`src/rtl/poly_pointwise_mont_ctrl.sv`:
```
// Pointwise NTT-domain multiply sequencer: reads coefficient pairs, forms the
// 64-bit signed product, hands it to the Montgomery reducer, writes the result back.
module poly_pointwise_mont_ctrl #(
    parameter int N      = 256,
    parameter int ADDR_W = 8
) (
    input  logic                     clock,
    input  logic                     reset,
    input  logic                     start,
    output logic                     busy,
    output logic                     done,
    output logic [ADDR_W-1:0]        rd_addr,
    input  logic signed [31:0]       a_coef,
    input  logic signed [31:0]       b_coef,
    output logic                     red_start,
    output logic signed [63:0]       red_a,
    input  logic                     red_done,
    input  logic signed [31:0]       red_t,
    output logic                     wr_en,
    output logic [ADDR_W-1:0]        wr_addr,
    output logic signed [31:0]       wr_data
);

    typedef enum logic [2:0] {
        IDLE, READ, MUL, RSTART, RWAIT, WRITE, FINISH
    } state_t;

    state_t              state, state_next;
    logic [ADDR_W-1:0]   index;
    logic                last;
    logic signed [63:0]  a_ext, b_ext;

    assign last  = (index == ADDR_W'(N - 1));
    assign a_ext = {{32{a_coef[31]}}, a_coef};
    assign b_ext = {{32{b_coef[31]}}, b_coef};

    always_ff @(posedge clock) begin
        if (reset) state <= IDLE;
        else       state <= state_next;
    end

    always_comb begin
        state_next = state;
        case (state)
            IDLE:    if (start) state_next = READ;
            READ:    state_next = MUL;
            MUL:     state_next = RSTART;
            RSTART:  state_next = RWAIT;
            RWAIT:   if (red_done) state_next = WRITE;
            WRITE:   state_next = last ? FINISH : READ;
            FINISH:  state_next = IDLE;
            default: state_next = IDLE;
        endcase
    end

    always_comb begin
        busy      = 1'b0;
        done      = 1'b0;
        red_start = 1'b0;
        wr_en     = 1'b0;
        rd_addr   = index;
        wr_addr   = index;
        case (state)
            READ, MUL, RWAIT: busy = 1'b1;
            RSTART: begin
                busy      = 1'b1;
                red_start = 1'b1;
            end
            WRITE: begin
                busy  = 1'b1;
                wr_en = 1'b1;
            end
            FINISH:  done = 1'b1;
            default: ;
        endcase
    end

    // red_a only loads in MUL, so it is frozen while the reducer is working
    always_ff @(posedge clock) begin
        if (reset) begin
            index   <= '0;
            red_a   <= '0;
            wr_data <= '0;
        end else begin
            case (state)
                MUL:     red_a <= a_ext * b_ext;
                RWAIT:   if (red_done) wr_data <= red_t;
                WRITE:   if (!last) index <= index + 1'b1;
                FINISH:  index <= '0;
                default: ;
            endcase
        end
    end

endmodule

```
`config.mk`:
```
export PLATFORM = asap7
export DESIGN_NAME = poly_pointwise_mont_ctrl
export DESIGN_NICKNAME = d
export VERILOG_FILES = /design/src/rtl/poly_pointwise_mont_ctrl.sv
export SDC_FILE = /design/constraint.sdc
export NUM_CORES = 2
export LEC_CHECK = 0
export BUFFER_PORTS_ARGS = -buffer_cell BUFx2_ASAP7_75t_R
export CELL_PAD_IN_SITES_DETAIL_PLACEMENT = 0
export CELL_PAD_IN_SITES_GLOBAL_PLACEMENT = 2
export CORE_ASPECT_RATIO = 0.6
export CORE_MARGIN = 1
export CORE_UTILIZATION = 40
export CORNER = BC
export CTS_BUF_LIST = BUFx4_ASAP7_75t_R
export DETAILED_ROUTE_END_ITERATION = 7
export MAX_ROUTING_LAYER = M5
export PLACE_DENSITY_LB_ADDON = 0.1
export SLEW_MARGIN = 25
export SYNTH_ARGS = -nofsm -noshare
export SYNTH_HDL_FRONTEND = slang
export SYNTH_SLANG_ARGS = --single-unit
```
`constraint.sdc`:
```
# times in ps, capacitances in fF
create_clock -name clock -period 990 [get_ports clock]
set_input_delay 0 -clock clock [delete_from_list [all_inputs] [get_ports clock]]
set_output_delay 0 -clock clock [all_outputs]
set_load 5 [all_outputs]
```
Word-level counts from Yosys, hierarchy flattened
Index checks and enable logic that the tools add are counted.
{"block": "totals", "inputBits": 100, "wordCells": 32, "regBits": 107}
{"block": "classes", "eq_ne": 10, "multipliers": 1, "addsub": 1, "n_mux": 10, "n_reduce_logical": 6}
{"cell": "$mul A32 B32 Y64", "count": 1}
{"cell": "$pmux W3 S6", "count": 1}
{"cell": "$pmux W8 S2", "count": 1}
{"cell": "$eq A3 B3 Y1 const B", "count": 3}
{"cell": "$mux W3", "count": 3}
{"cell": "$add A8 B1 Y8 const B", "count": 1}
{"cell": "$eq A8 B8 Y1 const B", "count": 1}
{"cell": "$mux W8", "count": 1}
{"cell": "$eq A3 B2 Y1 const B", "count": 2}
{"cell": "$ne A2 B2 Y1 const B", "count": 3}
{"cell": "$reduce_and A2 Y1", "count": 3}
{"cell": "$reduce_or A5 Y1", "count": 1}
{"cell": "$mux W1", "count": 4}
{"cell": "$eq A3 B1 Y1 const B", "count": 1}
{"cell": "$logic_not A3 Y1", "count": 1}
{"cell": "$reduce_bool A2 Y1", "count": 1}

Depth between registers and ports, before layout
{"block": "depth", "ltp_word": 3, "mapped_depth": 35, "ltp_nobuf": 31}

Worst setup path before layout
Ideal clock, no wire load.
{"block": "synth_path", "path_kind": "in2reg", "startpoint": "input a_coef[31]", "endpoint": "register red_a[62]", "required_time_ps": 975.2, "n_path_buf": 6, "setup_slack_ps": 154.7, "setup_time_ps": 14.8, "cell_stages": 30, "arrival_time_ps": 820.5, "path_cell_list": "BUFx2 BUFx2 BUFx2 BUFx2 BUFx2 BUFx2 NAND2x1 FAx1 INVx1 FAx1 XNOR2x2 XNOR2x2 FAx1 INVx1 FAx1 INVx1 FAx1 INVx1 FAx1 XOR2x2 AND2x2 NAND2x1 OR3x1 OR2x2 OA211x2 AO21x1 OA211x2 OA21x2 XOR2x2 AOI21x1"}
{"block": "synth_between", "elab_chain_len": 1}
{"item": "start: declaration", "line": "13", "rtl": "input logic signed [31:0] a_coef,"}
{"item": "$mul A32 B32 Y64", "line": "86", "rtl": "MUL: red_a <= a_ext * b_ext;"}
{"item": "end signal: assignment", "line": "86"}
{"item": "end: declaration", "line": "16", "rtl": "output logic signed [63:0] red_a,"}
Every way passes these cells.
A chain may end at the register's enable or synchronous reset.

Final worst setup path
{"block": "layout_path", "startpoint": "input b_coef[7]", "endpoint": "register red_a[62]"}
{"block": "layout_between", "elab_chain_len": 1}
{"item": "start: declaration", "line": "14", "rtl": "input logic signed [31:0] b_coef,"}
{"item": "$mul A32 B32 Y64", "line": "86"}
Every way passes these cells.

==> results.md <==
- Multi-input logic area: 444 sq um
- Crit-path slowest cell: FAx1
- Starting density of the core: 40.2%
- Final hold violations: 0
- Post-synth top area share: 35.9%
- Register Area: roughly 31 sq um
- Worst clock skew: approximately 3.9 ps
- Ys flop type: DFFHQNx1
- Port bufs: about 220
- GR Util All Layers: around 17%
- Yosys reg bits: roughly 110
- Worst Max-Slew Pin Slew: between 200 and 250 ps
- CP delay by family, top: adder cells
- Critical Path RT: just over 1000 ps
- Filler cell count: approximately 8,400
- Min Tclk post-route: slightly above 800 ps
- Max_slew headroom: a little under a third
- Die X: around 51 um
- Sequential cell area fraction in the yosys report: under 10%
- Min-delay worst type: in2reg
- Worst path arrival time: slightly below 900 ps
- Hpwl dp: around 14,000 um
- Pre-antenna DRT Iters: 5
- Post-cts sizing count: 0
- CTS buffer count: 9
- Max clock buf depth: 2
- Ports: 216
- Utilization after layout: 41.6%
- Gr ovfl total: 0
- Worst Setup SP: b_coef[7]
- Final setup TNS: 0 ps
- CTS H-tree depth: 3
- RSZ-0062 raised after global routing: false
- Post-Syn Area: slightly below 600 sq um
- Ys async rst share: 0%
- Full die area: between 1500 and 2000 sq um
- Clock Latency Late Sink: about 53 ps
- Max Slew Vio Count: 0
- Crit share post-route: a little over four fifths
- Via/cell ratio: 7.08
- Most Frequent Cell on Critical Path: FAx1
- Share of post-route cells with drive strength above 1: a little over a third
- Clk sinks: 107
- DR DRC count: 0
- Core area: between 1000 and 1500 sq um
- Critical Path Stages: 26
- Status: completed
- DR iter-0 viols: roughly 1,300
- Slowest cell delay on critical path: roughly 110 ps
- Max Cap Violations: 0
- Critical path class: in2reg
- # diodes: 0
- Via count: roughly 43,000
- First-pass GRT wire length: about 26,000 um
- Critical path capture point: red_a[62]
- Peak Freq: 1200 MHz
- Routability cong.: 0.677
- Syn avg cell area: just over 0.1 sq um
- Worst reg-to-reg setup slack: between 600 and 700 ps
- Crit start category: input port
- Largest net degree at the start of global routing: 88
- Worst reg2reg startpoint: state[2]
- Worst-path clk slew: roughly 24 ps
- R2r endpoint: wr_data[15]
- Routed length per instance: 2.89 um
- CTS tree: built
- Leading area contributor after synthesis: FAx1
- Placement Rows: around 110
- Warnings, synthesis: 1
- Clk root buf: BUFx4
- Synth Instances: 5,654
- Netlist cell types: 40
- Final #Nets: roughly 7,000
- Number of global-route vias before repair: between 30,000 and 40,000
- CP max FO: 33
- CP bufs+invs: 5
- R2R depth: 5
- Die Ht: approximately 32 um
- Post-route ant nets: 0
- Final WL: 17,600 um
- CP endpoint kind: flop
- Synth top area cells: FAx1, INVx1, AND2x2
- Syn_nets: 6,780
- Area growth syn-to-layout: 3.48%
- # setup viols final: 0
==> cell type report <==
type                       instances  share of cell area (%)
tap                              273                    1.32
sequential                       107                    5.17
clock inverter                     6                   0.121
clock buffer                       9                   0.152
inverter                        1977                    14.3
multi-input combinational       3284                    73.7
timing repair buffer             418                    5.25
==> layer usage <==
layer  global-route usage, %  routed length, um  part of all wire [%]
M4                      5.89               2520                    14
M2                      37.5               7970                    45
M7                         -                  0                     0
M6                         -                  0                     0
M3                      21.1               6880                    39
M5                      1.01                188                   1.1
==> worst min-delay path by stage <==
stage | start | end | slack [ps] | cells past startpoint
after floorplan | reset | red_a[52] | 6 | 2
after global placement | red_t[0] | wr_data[0] | 22 | 2
after detailed placement | red_t[9] | wr_data[9] | 23 | 2
after CTS | start | state[2] | 8 | 7
after global routing | red_t[3] | wr_data[3] | 9 | 6
final | start | state[2] | 11 | 7
==> logic make-up after synthesis <==
family	count (synthesis)	synth area share [%]
AO/OA/AOI/OAI	407	7.80
buffers and inverters	2263	18.4
adder cells (fa/ha/maj)	1115	37.9
AND/OR/NAND/NOR	1451	21.9
flip-flops	107	5.35
XOR/XNOR	311	8.57
==> per-stage QoR <==
stage | hold slack, ps | cell area (sq um) | setup slack (ps) | cells
floorplan | 5.62 | 583 | 155 | 5654
finish | 11.5 | 603 | 160 | 6074
detailed placement | 22.6 | 592 | 107 | 5925
global placement | 22.5 | 592 | 107 | 5925
CTS | 8.25 | 603 | 168 | 6074
global route | 9.04 | 603 | 128 | 6074
==> cells in the final DEF (no fill, tap or decap), types with 34 or more instances in the layout <==
cell type	instances
AND2x2	940
AND3x1	81
AO21x1	90
BUFx2	349
BUFx3	66
DFFHQNx1	107
FAx1	1026
INVx1	1976
MAJx2	89
NAND2x1	207
NOR2x1	59
OA211x2	148
OA21x2	72
OR2x2	96
OR3x1	34
XNOR2x2	182
XOR2x2	123
==> registers in the layout, indices dropped and copies added (netlist names) <==
signal / flops
wr_data: 32
state: 3
rd_addr: 8
red_a: 64
==> worst reg2reg max path, delay by kind of cell, from the launching register on <==
family                 cells  stage delay (ps)
AO/OA/AOI/OAI              1               55
AND/OR/NAND/NOR            2              209
flip-flops                 1               56
buffers and inverters      2               49
==> synthesized netlist by cell type, types with 7 or more instances <==
cell type  number
NOR2x1         59
AOI21x1        21
XOR2x2        123
OR4x1           7
AO21x1         90
OR3x1          35
OAI21x1        29
AND4x1         13
AND2x2        940
OA21x2         72
OR2x2          96
XNOR2x2       182
MAJx2          89
INVx1        1977
BUFx2         283
AO22x1          8
DFFHQNx1      107
OA211x2       148
AO221x1         7
NAND2x1       207
AO32x1          8
FAx1         1026
AND3x1         81
==> timing repair <==
| item | 4_1_cts | 5_1_grt |
|---|---|---|
| setup buffers | 0 | 0 |
| hold buffers | 134 | 0 |
| hold endpoints to repair | 46 | 0 |
| setup endpoints to repair | 0 | 0 |
Power is left out: the tool's default activity adds up to more than one toggle a clock period on the data nets, which glitch-free logic cannot reach.
